**config.mk**
```make
export PLATFORM = ihp-sg13g2
export DESIGN_NAME = bus_arb_n
export DESIGN_NICKNAME = d
export VERILOG_FILES = /design/src/rtl/bus_arb_n.sv
export SDC_FILE = /design/constraint.sdc
export NUM_CORES = 1
export LEC_CHECK = 0
export ABC_AREA = 1
export BUFFER_PORTS_ARGS = -buffer_cell sg13g2_buf_2
export CORE_AREA = 22 22 157 160
export CTS_BUF_LIST = sg13g2_buf_8
export CTS_CLUSTER_SIZE = 5
export DETAILED_ROUTE_END_ITERATION = 16
export DIE_AREA = 0 0 179 182
export PLACE_DENSITY = 0.71
export SLEW_MARGIN = 5
export SYNTH_ARGS = -nofsm -noshare
export SYNTH_HDL_FRONTEND = slang
export SYNTH_SLANG_ARGS = --single-unit
```
**constraint.sdc**
```tcl
create_clock -name wb_clk -period 1 [get_ports wb_clk]
set_clock_uncertainty 0.05 [all_clocks]
set_input_delay 0 -clock wb_clk [delete_from_list [all_inputs] [get_ports wb_clk]]
set_output_delay 0 -clock wb_clk [all_outputs]
set_load 0.01 [all_outputs]
```
**src/rtl/bus_arb_n.sv**
```systemverilog
// N-channel Wishbone-classic arbiter: one downstream slave shared by N masters,
// fixed or round-robin priority, optional watchdog that errors out a hung slave.

module bus_arb_n_lane #(
   parameter int DW = 32
) (
   input  logic          own,
   input  logic          in_busy,
   input  logic          in_err,
   input  logic          x_ack,
   input  logic [DW-1:0] x_rdt,
   output logic          ack,
   output logic          err,
   output logic [DW-1:0] rdt
);
   assign ack = own & in_busy & x_ack;
   assign err = own & in_err;
   assign rdt = (own & in_busy) ? x_rdt : '0;
endmodule

module bus_arb_n #(
   parameter int N           = 4,
   parameter int AW          = 32,
   parameter int DW          = 32,
   parameter int ROUND_ROBIN = 0,
   parameter int TIMEOUT     = 0,
   localparam int SW         = DW / 8,
   localparam int GW         = $clog2(N)
) (
   input  logic            wb_clk,
   input  logic            wb_rst,
   input  logic [N-1:0]    m_cyc,
   input  logic [N-1:0]    m_we,
   input  logic [N*AW-1:0] m_adr,
   input  logic [N*DW-1:0] m_dat,
   input  logic [N*SW-1:0] m_sel,
   output logic [N-1:0]    m_ack,
   output logic [N-1:0]    m_err,
   output logic [N*DW-1:0] m_rdt,
   output logic            x_cyc,
   output logic            x_we,
   output logic [AW-1:0]   x_adr,
   output logic [DW-1:0]   x_dat,
   output logic [SW-1:0]   x_sel,
   input  logic            x_ack,
   input  logic [DW-1:0]   x_rdt,
   output logic [N-1:0]    grant,
   output logic            busy
);
   typedef enum logic [1:0] {IDLE, BUSY, ERR} state_t;

   state_t        state, state_nx;
   logic [GW-1:0] g, g_nx, p, p_nx, win;
   logic [N-1:0]  grant_nx;
   logic [GW:0]   c;
   logic          found, own_cyc, wd_fire, err_st, st_busy;

   // Winner search: candidates visited in priority order, first requester wins.
   // In round-robin mode the order starts at p and wraps at N.
   always_comb begin
      win   = '0;
      found = 1'b0;
      c     = '0;
      for (int k = 0; k < N; k++) begin
         c = (GW+1)'(k);
         if (ROUND_ROBIN != 0) begin
            c = {1'b0, p} + (GW+1)'(k);
            if (c >= (GW+1)'(N)) c = c - (GW+1)'(N);
         end
         if (!found && m_cyc[c[GW-1:0]]) begin
            found = 1'b1;
            win   = c[GW-1:0];
         end
      end
   end

   always_comb begin
      own_cyc = 1'b0;
      x_we    = 1'b0;
      x_adr   = '0;
      x_dat   = '0;
      x_sel   = '0;
      for (int i = 0; i < N; i++) begin
         if (g == GW'(i)) begin
            own_cyc = m_cyc[i];
            x_we    = m_we[i];
            x_adr   = m_adr[i*AW +: AW];
            x_dat   = m_dat[i*DW +: DW];
            x_sel   = m_sel[i*SW +: SW];
         end
      end
   end

   assign st_busy = (state == BUSY);
   assign x_cyc   = st_busy & own_cyc;
   assign busy    = (state != IDLE);

   generate
      if (TIMEOUT > 0) begin : g_wd
         localparam int WW = $clog2(TIMEOUT + 1);
         logic [WW-1:0] wd;
         // Holding wd at zero outside BUSY is what clears it on BUSY entry.
         always_ff @(posedge wb_clk) begin
            if (wb_rst || !st_busy) wd <= '0;
            else if (!x_ack)        wd <= wd + 1'b1;
         end
         assign wd_fire = st_busy && !x_ack && (wd == WW'(TIMEOUT - 1));
         assign err_st  = (state == ERR);
      end else begin : g_nowd
         assign wd_fire = 1'b0;
         assign err_st  = 1'b0;
      end
   endgenerate

   always_ff @(posedge wb_clk) begin
      if (wb_rst) begin
         state <= IDLE;
         g     <= '0;
         p     <= '0;
         grant <= '0;
      end else begin
         state <= state_nx;
         g     <= g_nx;
         p     <= p_nx;
         grant <= grant_nx;
      end
   end

   always_comb begin
      state_nx = state;
      g_nx     = g;
      p_nx     = p;
      grant_nx = grant;
      case (state)
         IDLE: if (found) begin
            state_nx      = BUSY;
            g_nx          = win;
            grant_nx      = '0;
            grant_nx[win] = 1'b1;
            if (ROUND_ROBIN != 0) p_nx = (win == GW'(N - 1)) ? '0 : win + 1'b1;
         end
         // An ack beats both an abandon and a coinciding timeout.
         BUSY: if (x_ack || !own_cyc) begin
            state_nx = IDLE;
            grant_nx = '0;
         end else if (wd_fire) begin
            state_nx = ERR;
         end
         ERR: begin
            state_nx = IDLE;
            grant_nx = '0;
         end
         default: begin
            state_nx = IDLE;
            grant_nx = '0;
         end
      endcase
   end

   for (genvar i = 0; i < N; i++) begin : g_lane
      bus_arb_n_lane #(.DW(DW)) u_lane (
         .own    (grant[i]),
         .in_busy(st_busy),
         .in_err (err_st),
         .x_ack  (x_ack),
         .x_rdt  (x_rdt),
         .ack    (m_ack[i]),
         .err    (m_err[i]),
         .rdt    (m_rdt[i*DW +: DW])
      );
   end
endmodule
```
==> Word level (Yosys, flattened, before mapping) <==
Index checks and enable logic that the tools add are counted.
{ "word_totals": {"reg_bits": 8, "in_bits": 315, "output_inout_bits": 211, "elab_cells": 73} }
{ "op_classes": {"n_lt_le_gt_ge": 2, "n_eq_ne": 6, "mux": 39, "bitwise_logic": 9, "reduce_logical": 14} }
{ "ops": {"columns": ["op", "count"], "rows": [
  ["$mux 32", 12],
  ["$mux 4", 6],
  ["$mux 1", 14],
  ["$and 1x1->1", 9],
  ["$mux 2", 4],
  ["$pmux 4 s2", 1],
  ["$eq 2x1->1 const B", 2],
  ["$eq 2x2->1 const B", 2],
  ["$logic_and 1x1->1", 4],
  ["$logic_not 1->1", 4],
  ["$logic_not 2->1", 2],
  ["$ne 2x2->1 const B", 2],
  ["$pmux 2 s2", 1],
  ["$reduce_and 2->1", 2],
  ["$lt 2x3->1 const B", 1],
  ["$demux 1 s2", 1],
  ["$ge 2x1->1 const B", 1],
  ["$reduce_bool 2->1", 1],
  ["$logic_or 1x1->1", 1]
]} }

==> Logic depth before layout (Yosys ltp) <==
Gate-level depths: netlist (run 1).
{ "depth": {"word_depth": 16, "mapped_depth": 9, "ltp_nobuf": 9} }

==> Modules after synthesis <==
A second synthesis (run 1) with hierarchy kept.
{ "hier_totals": {"cells_unflattened": 451, "area_unflattened_um2": 5051.6} }
{ "by_module_without_submodules": {"columns": ["mod", "instances", "cells_per_inst", "area_per_inst_um2", "seq_area_each_um2"], "rows": [
  ["bus_arb_n", 1, 295, 3041.2, 342.9],
  ["bus_arb_n_lane", 4, 39, 502.6, 0.0]
]} }

==> Worst setup path after synthesis (run 1) <==
Ideal clock, no wire load.
{ "synth_timing": {"kind": "flip-flop to flip-flop", "startpoint": "reg g[1]", "endpoint": "reg grant[0]", "setup_time_ns": 0.124, "t_arrival_ns": 0.729, "t_required_ns": 0.826, "slack_ns": 0.096, "stages_incl_launch_ff": 9, "path_buffers": 0, "period_less_slack_ns": 0.904, "path_cell_list": "dfrbpq_1 -> nand2_2 -> nor2_2 -> nor2_2 -> nand2_2 -> nand3_1 -> nand2_2 -> nand2_2 -> a21oi_2"} }
{ "synth_between": {"elab_chain_cells": 9, "elab_cells_between_ends": 12, "classes_between": "eq/ne: 4; mux: 4; reduce/logical: 4"} }
{ "synth_rtl": {"columns": ["element", "line_no", "source"], "rows": [
  ["start: declaration", "53", "logic [GW-1:0] g, g_nx, p, p_nx, win;"],
  ["start signal: assignment", "123", "g <= g_nx;"],
  ["$logic_not 2->1", "84", "if (g == GW'(i)) begin"],
  ["$mux 1 (3 in series)", "84", null],
  ["$mux 1 (*)", "84", null],
  ["$logic_not 1->1 (*)", "143", "BUSY: if (x_ack || !own_cyc) begin"],
  ["$logic_or 1x1->1 (*)", "143", null],
  ["$ne 2x2->1 (no line) (*)", null, null],
  ["$reduce_and 2->1 (no line) (*)", null, null],
  ["end signal: assignment", "125", "grant <= grant_nx;"],
  ["end: declaration", "47", "output logic [N-1:0] grant,"]
]} }
Mark *: on every way between the ends. The rest lies on a longest branch, timed or not.
A chain may end at the register's enable or synchronous reset.

==> Worst setup path in the final report (run 1) <==
{ "layout_timing": {"startpoint": "reg g[0]", "endpoint": "out x_dat[16]"} }
{ "layout_between": {"elab_chain_cells": 5, "elab_cells_between_ends": 8, "classes_between": "eq/ne: 3; mux: 4; reduce/logical: 1"} }
{ "layout_rtl": {"columns": ["element", "line_no", "source"], "rows": [
  ["$logic_not 2->1", "84", null],
  ["$mux 32 (3 in series)", "84", null],
  ["$mux 32 (*)", "84", null],
  ["end: declaration", "43", "output logic [DW-1:0] x_dat,"]
]} }
Marks and branches as above.

==> impl_metrics.csv, run 1 <==
group,metric,value,unit
global_routing,antenna_found_initial,0,
final_layout,n_antenna_cell,0,
drt,first_pass_iters,5,
sta,fin_crit_sh,0.987,
final_layout,final_nets,1377,
drt,drc,0,
critical_path,crit_top_cell,"buf_8",
clock_tree,cts_buffers,3,
critical_path,path_cells,"nor2_2 -> buf_8 -> buf_8 -> buf_1 -> a22oi_1 -> nand2_2 -> buf_8",
drt,routed_wl,37400,µm
critical_path,start_kind,"register",
final_layout,fin_area,0.0103,mm²
die,dieWidth,179,µm
synthesis,ys_ff_latch,7,
synthesis,synth_area_leaders,"a22oi_1 33%, nor2_1 22%, nand2_1 13%",
placement,place_area,0.00967,mm²
sta,timing.setup.tns,0,ns
sta,hold_violations,0,
drt,drt_first_iter_violations,547,
clock_tree,h-tree-depth,1,
synthesis,syn_area,0.00449,mm²
global_routing,grt_pass1_wl,48700,µm
clock_tree,clk_pin_slew_worst_paths,0.02,ns
die,fp.dieArea,0.0326,mm²
die,tapCellCount,0,
synthesis,yosysWarnings,1,
die,core,0.0184,mm²
die,start_util,0.245,
critical_path,max_stage_delay,0.22,ns
final_layout,seq_area,348,µm²
synthesis,yosys.area.top_type,"a22oi_1",
clock_tree,clock_latency,0.12,ns
placement,numPlacedInstances,1041,
synthesis,seq_area_frac_synth,0.0765,
clock_tree,hold_buffers,0,
critical_path,required,0.95,ns
die,io_pins,526,
global_routing,track_usage,0.143,
power,p_per_area,263,mW/mm²
sta,setup_viol,0,
placement,routabilityCongestion,0.834,
critical_path,cp_slowest_cell,"dfrbpq_2",
global_routing,grt_pass1_vias,5439,
die,die-height,182,µm
critical_path,cp_max_fo,8,
sta,drv_slew,0,
synthesis,avgSynthCellArea,9.22,µm²
synthesis,yosysUniqueCellTypes,24,
synthesis,netlist_instances,487,
synthesis,synth_top_area_frac,0.329,
worst_hold_path,hold_class,"in2reg",
final_layout,mostFrequentLayoutCells,"534 x buf_2, 136 x a22oi_1, 133 x nor2_1",
sta,relSlewSlack,0.931,
global_routing,grt_max_degree,9,
sta,fin_crit,0.987,ns
clock_tree,clockRootBuffer,"buf_8",
power,power_leakage,592,nW
drt,avgViaCountPerCell,5.52,
final_layout,syn2layout_area_growth,130,%
clock_tree,tritoncts,"built",
sta,worst_slack,0.0130,ns
clock_tree,clock_path_buffers,2,
clock_tree,clkSinkCount,7,
power,p_total,0.00272,W
final_layout,final_common_cell,"buf_2",
run_status,outcome,"finished clean",
final_layout,layout-drive-gt1-share,0.580,
drt,detail-route-antenna-nets,0,
final_layout,multi_input_area,0.00339,mm²
critical_path,arrival,0.94,ns
sta,max_freq,1.01,GHz
final_layout,fill_cells,1124,
placement,pre_cts_ws,-0.000925,ns
global_routing,overflow,0,
critical_path,critPathKind,"reg2out",
sta,drv_fanout,0,
critical_path,end_kind,"output port",
power,ir_drop,12.1,mV
sta,worst_pin_slew,0.172,ns
job,maxCapViolations,0,
drt,wl_per_cell,35.3,µm
drt,vias,5856,
sta,rsz0062_at_grt,"true",
placement,numPortBuffers,521,
final_layout,final_cells,1061,
synthesis,yosys_area,0.00448,mm²
placement,hpwl,33700,µm
die,rows,36,
[cell families (layout without fill, tap and decap cells)]
kind of cell	Yosys count	in the layout	synth area share
compound gates	145	145	0.355
buf+inv	98	663	0.169
other cells	2	11	0.00324
flops	7	7	0.0765
simple gates	235	235	0.397
[per-stage QoR]
stage	hold WS [ns]	util
2_1_floorplan	0.0425	-
6_report	0.0152	0.563
3_3_place_gp	0.146	0.527
5_1_grt	0.0204	0.563
4_1_cts	0.0125	0.537
3_5_place_dp	0.144	0.527
[routing by layer]
layer | track usage | wire, µm | share of wire | vias to the layer above
Metal1 | - | - | - | 2815
Metal2 | 0.314 | 16800 | 0.45 | 2729
Metal3 | 0.254 | 18500 | 0.49 | 304
Metal4 | 0.00896 | 2140 | 0.057 | 8
Metal5 | 0 | 61 | 0.0016 | -
[sequential cells by signal, summed over array words and instances (netlist names)]
signal	count
state	1
g	2
grant	4
[Yosys cell counts]
| cell | instances |
|---|---|
| inv_2 | 6 |
| a21oi_2 | 4 |
| a221oi_1 | 2 |
| tiehi | 1 |
| dfrbpq_1 | 7 |
| nor2_2 | 5 |
| tielo | 1 |
| nor2_1 | 134 |
| nor2b_1 | 1 |
| a21oi_1 | 2 |
| buf_4 | 3 |
| a22oi_1 | 136 |
| nand4_1 | 3 |
| nand2_1 | 79 |
| nand2_2 | 9 |
| nor2b_2 | 1 |
| nand3_1 | 2 |
| inv_1 | 35 |
| o21ai_1 | 1 |
| nor3_1 | 1 |
| buf_8 | 4 |
| buf_1 | 40 |
| inv_4 | 2 |
| buf_2 | 8 |
[what timing repair did]
item	4_1_cts	5_1_grt
hold endpoints to repair	0	0
pin swaps	6	36
cloned	0	0
resized for setup	25	41
endpoints found under the setup margin	118	186
setup buffers	2	15
[worst paths after layout]
path / from / end / slack, ns / cells past startpoint
min: wb_rst / grant[2] / 0.02 / 2
max: g[0] / x_dat[16] / 0.01 / 7
min reg2reg: grant[2] / grant[2] / 0.26 / 2
max reg2reg: g[1] / grant[1] / 0.04 / 8
[power by group]
| group | internal (W) | switching, W |
|---|---|---|
| combinational | 0.00106 | 0.000933 |
| clock | 0.000223 | 0.0000886 |
| sequential | 0.000402 | 0.0000176 |
| total | 0.00168 | 0.00104 |
[critical path: cells and delay by family, from the launching register on]
family	cells	cell delay [ns]
buffers and inverters	4	0.35
and+or+nand+nor	2	0.13
AOI/OAI and AO/OA	1	0.11
DFF	1	0.22
[cell type report]
class / count / area share
Clock inverter: 1 / 0.000527
Clock buffer: 3 / 0.00685
Timing Repair Buffer: 616 / 0.597
Inverter: 43 / 0.0258
Sequential cell: 7 / 0.0337
Multi-Input combinational cell: 380 / 0.328
Tie cell: 11 / 0.00773
Note: power is estimated with default switching activity, not from simulation.
==> run 2, diff against run 1 <==
--- a/config.mk
+++ b/config.mk
@@ -12,8 +12,9 @@
 export CTS_CLUSTER_SIZE = 5
 export DETAILED_ROUTE_END_ITERATION = 16
 export DIE_AREA = 0 0 179 182
-export PLACE_DENSITY = 0.71
+export PLACE_DENSITY = 0.74
 export SLEW_MARGIN = 5
 export SYNTH_ARGS = -nofsm -noshare
 export SYNTH_HDL_FRONTEND = slang
+export SYNTH_HIERARCHICAL = 1
 export SYNTH_SLANG_ARGS = --single-unit
==> run 2 against run 1 <==
  * The run now ends with setup timing unresolved
  * Sequential share of layout area down 0.27 points
  * Sequential power about the same
  * Count of clock-buffer cells in the layout unchanged
  * Global-route usage up 0.052 points
  * Maximum frequency down 3.4%
  * Final cell count down 1.3%
  * Hold slack better by 0.0092 ns
  * Design area up 8.7%
  * Largest cell class unchanged
==> impl_metrics.csv, run 2 <==
group,metric,value,unit
run_status,outcome,"finished, violations left",
run_status,violations,"setup timing",
critical_path,cp_num_buf_inv,5,
power,power_leakage,563,nW
synthesis,synth_area_leaders,"nor2b_2 30%, a22oi_1 29%, nand2_1 12%",
critical_path,arrival,0.97,ns
worst_hold_path,hold_class,"in2reg",
final_layout,final_nets,1363,
drt,avgViaCountPerCell,5.44,
sta,relSlewSlack,0.909,
drt,detail-route-antenna-nets,0,
synthesis,yosysMostFrequentCell,"a22oi_1",
sta,rsz0062_at_grt,"true",
placement,routabilityCongestion,0.775,
drt,routed_wl,38200,µm
synthesis,yosysWarnings,7,
placement,place_area,0.0103,mm²
placement,numPlacedInstances,1025,
drt,first_pass_iters,4,
sta,fin_crit_sh,1.02,
global_routing,grt_pass1_vias,5586,
critical_path,critPathTopFamily,"buffers and inverters",
global_routing,overflow,0,
clock_tree,cts_buffers,3,
clock_tree,clock_path_buffers,2,
sta,drv_slew,0,
die,fp.dieArea,0.0326,mm²
placement,pre_cts_ws,0.0401,ns
synthesis,synth_common_cells,"136 x a22oi_1, 121 x nor2b_2, 83 x nand2_1",
final_layout,mostFrequentLayoutCells,"536 x buf_2, 136 x a22oi_1, 121 x nor2b_2",
sta,timing.setup.tns,-0.0328,ns
final_layout,final_cells,1047,
die,tapCellCount,0,
synthesis,avgSynthCellArea,11.2,µm²
placement,hpwl,33900,µm
die,rows,36,
sta,max_freq,0.979,GHz
sta,hold_violations,0,
die,start_util,0.276,
final_layout,final_common_cell,"buf_2",
clock_tree,tritoncts,"built",
final_layout,largest_reg_flops,4,
die,core,0.0184,mm²
clock_tree,clock_latency,0.12,ns
drt,drc,0,
final_layout,regMostFlops,"grant",
global_routing,grt_pass1_wl,49000,µm
sta,worst_pin_slew,0.228,ns
synthesis,synth_top_area_frac,0.304,
synthesis,yosys.area.top_type,"nor2b_2",
clock_tree,clk_pin_slew_worst_paths,0.02,ns
power,p_per_area,272,mW/mm²
drt,vias,5695,
final_layout,fin_area,0.0112,mm²
critical_path,cp_slowest_cell,"dfrbpq_2",
sta,fin_crit,1.02,ns
synthesis,ys_dominant_reg_cell,"dfrbpq_1",
global_routing,grt_max_degree,9,
sta,drv_fanout,0,
synthesis,netlist_instances,451,
final_layout,multi_input_area,0.00410,mm²
die,die-height,182,µm
job,maxCapViolations,0,
placement,numPortBuffers,521,
clock_tree,clockRootBuffer,"buf_8",
power,ir_drop,12.3,mV
clock_tree,h-tree-depth,1,
critical_path,start_kind,"register",
drt,wl_per_cell,36.5,µm
critical_path,critPathKind,"reg2out",
final_layout,syn2layout_area_growth,122,%
critical_path,required,0.95,ns
final_layout,seq_area,348,µm²
final_layout,layout-drive-gt1-share,0.709,
die,io_pins,526,
clock_tree,clkSinkCount,7,
final_layout,n_antenna_cell,0,
drt,dr_wl_metal3,19900,µm
synthesis,yosys_area,0.00505,mm²
sta,worst_slack,-0.0220,ns
synthesis,yosysUniqueCellTypes,23,
synthesis,syn_area,0.00506,mm²
die,dieWidth,179,µm
drt,drt_first_iter_violations,473,
sta,setup_viol,3,
critical_path,cp_max_fo,8,
global_routing,track_usage,0.143,
final_layout,fill_cells,1048,
synthesis,seq_area_frac_synth,0.0679,
final_layout,top_regs,"grant x4, g x2, state x1",
global_routing,antenna_found_initial,0,
drt,drt-metal2-wl,16300,µm
critical_path,path_cells,"inv_2 -> nand2_2 -> inv_4 -> buf_16 -> buf_1 -> nand2_1 -> nand4_1 -> buf_2",
drt,wl_metal4,1940,µm
critical_path,max_stage_delay,0.22,ns
critical_path,end_kind,"output port",
synthesis,ys_ff_latch,7,
run 2: changes by cell type after synthesis, sizes merged, moves of 2 or more:
| cell | before | now |
|---|---|---|
| nor2b | 2 | 134 |
| inv | 43 | 15 |
| nor2 | 139 | 8 |
| nand3 | 2 | 4 |
| nand2 | 88 | 92 |
| nand4 | 3 | 1 |
| buf | 55 | 41 |
run 2: metrics by stage:
step	util	hold slack [ns]	total power (W)
5_1_grt	0.612	0.0349	0.00319
3_3_place_gp	0.559	0.123	0.00240
4_1_cts	0.571	0.0177	0.00277
3_5_place_dp	0.559	0.122	0.00241
2_1_floorplan	-	0.00272	0.00127
6_report	0.612	0.0244	0.00305
run 2: cell families after synthesis:
family | count (synthesis) | synth area share
buffers and inverters | 56 | 0.128
flip-flops | 7 | 0.0679
AND/OR/NAND/NOR | 242 | 0.494
other | 2 | 0.00287
AO/OA/AOI/OAI | 144 | 0.308
run 2: report_power, final:
group	total [W]	internal, W	switching [W]
Combinational	0.00232	0.00132	0.000997
Clock	0.000308	0.000223	0.0000842
Sequential	0.000420	0.000402	0.0000179
run 2: final timing paths:
path / from / endpoint / slack (ns) / cells past startpoint
max: g[1] / x_adr[30] / -0.02 / 8
min: m_cyc[2] / grant[2] / 0.02 / 3
max reg2reg: g[1] / grant[3] / 0.03 / 9
min reg2reg: grant[2] / grant[2] / 0.29 / 2
run 2: metal layers:
layer   part of all wire  global-route usage
Metal2              0.43               0.304
Metal3              0.52               0.263
Metal4             0.051             0.00758
Metal5            0.0021            0.000989
run 2: area by class of cell:
cell class / count / area share
inverter: 15 / 0.00905
multi-input combinational: 386 / 0.365
clock inverter: 1 / 0.000485
tie: 11 / 0.00711
clock buffer: 3 / 0.00630
timing repair buffer: 624 / 0.581
sequential: 7 / 0.0310
run 2: timing repair:
item	in CTS	in global routing
endpoints found under the hold margin	4	0
setup buffers	5	13
pin swaps	4	34
setup endpoints to repair	107	130
gates cloned	0	0
hold buffers	1	0
resized for setup	22	64
run 2: worst register-to-register path, stage by stage, from the launching register on:
cell	delay [ns]
dfrbpq_2	0.21
inv_2	0.04
nand2_2	0.07
nor2b_2	0.05
nor2_1	0.04
nand2_1	0.04
nand3_1	0.12
nand2_2	0.09
nand2_1	0.08
a21oi_2	0.06
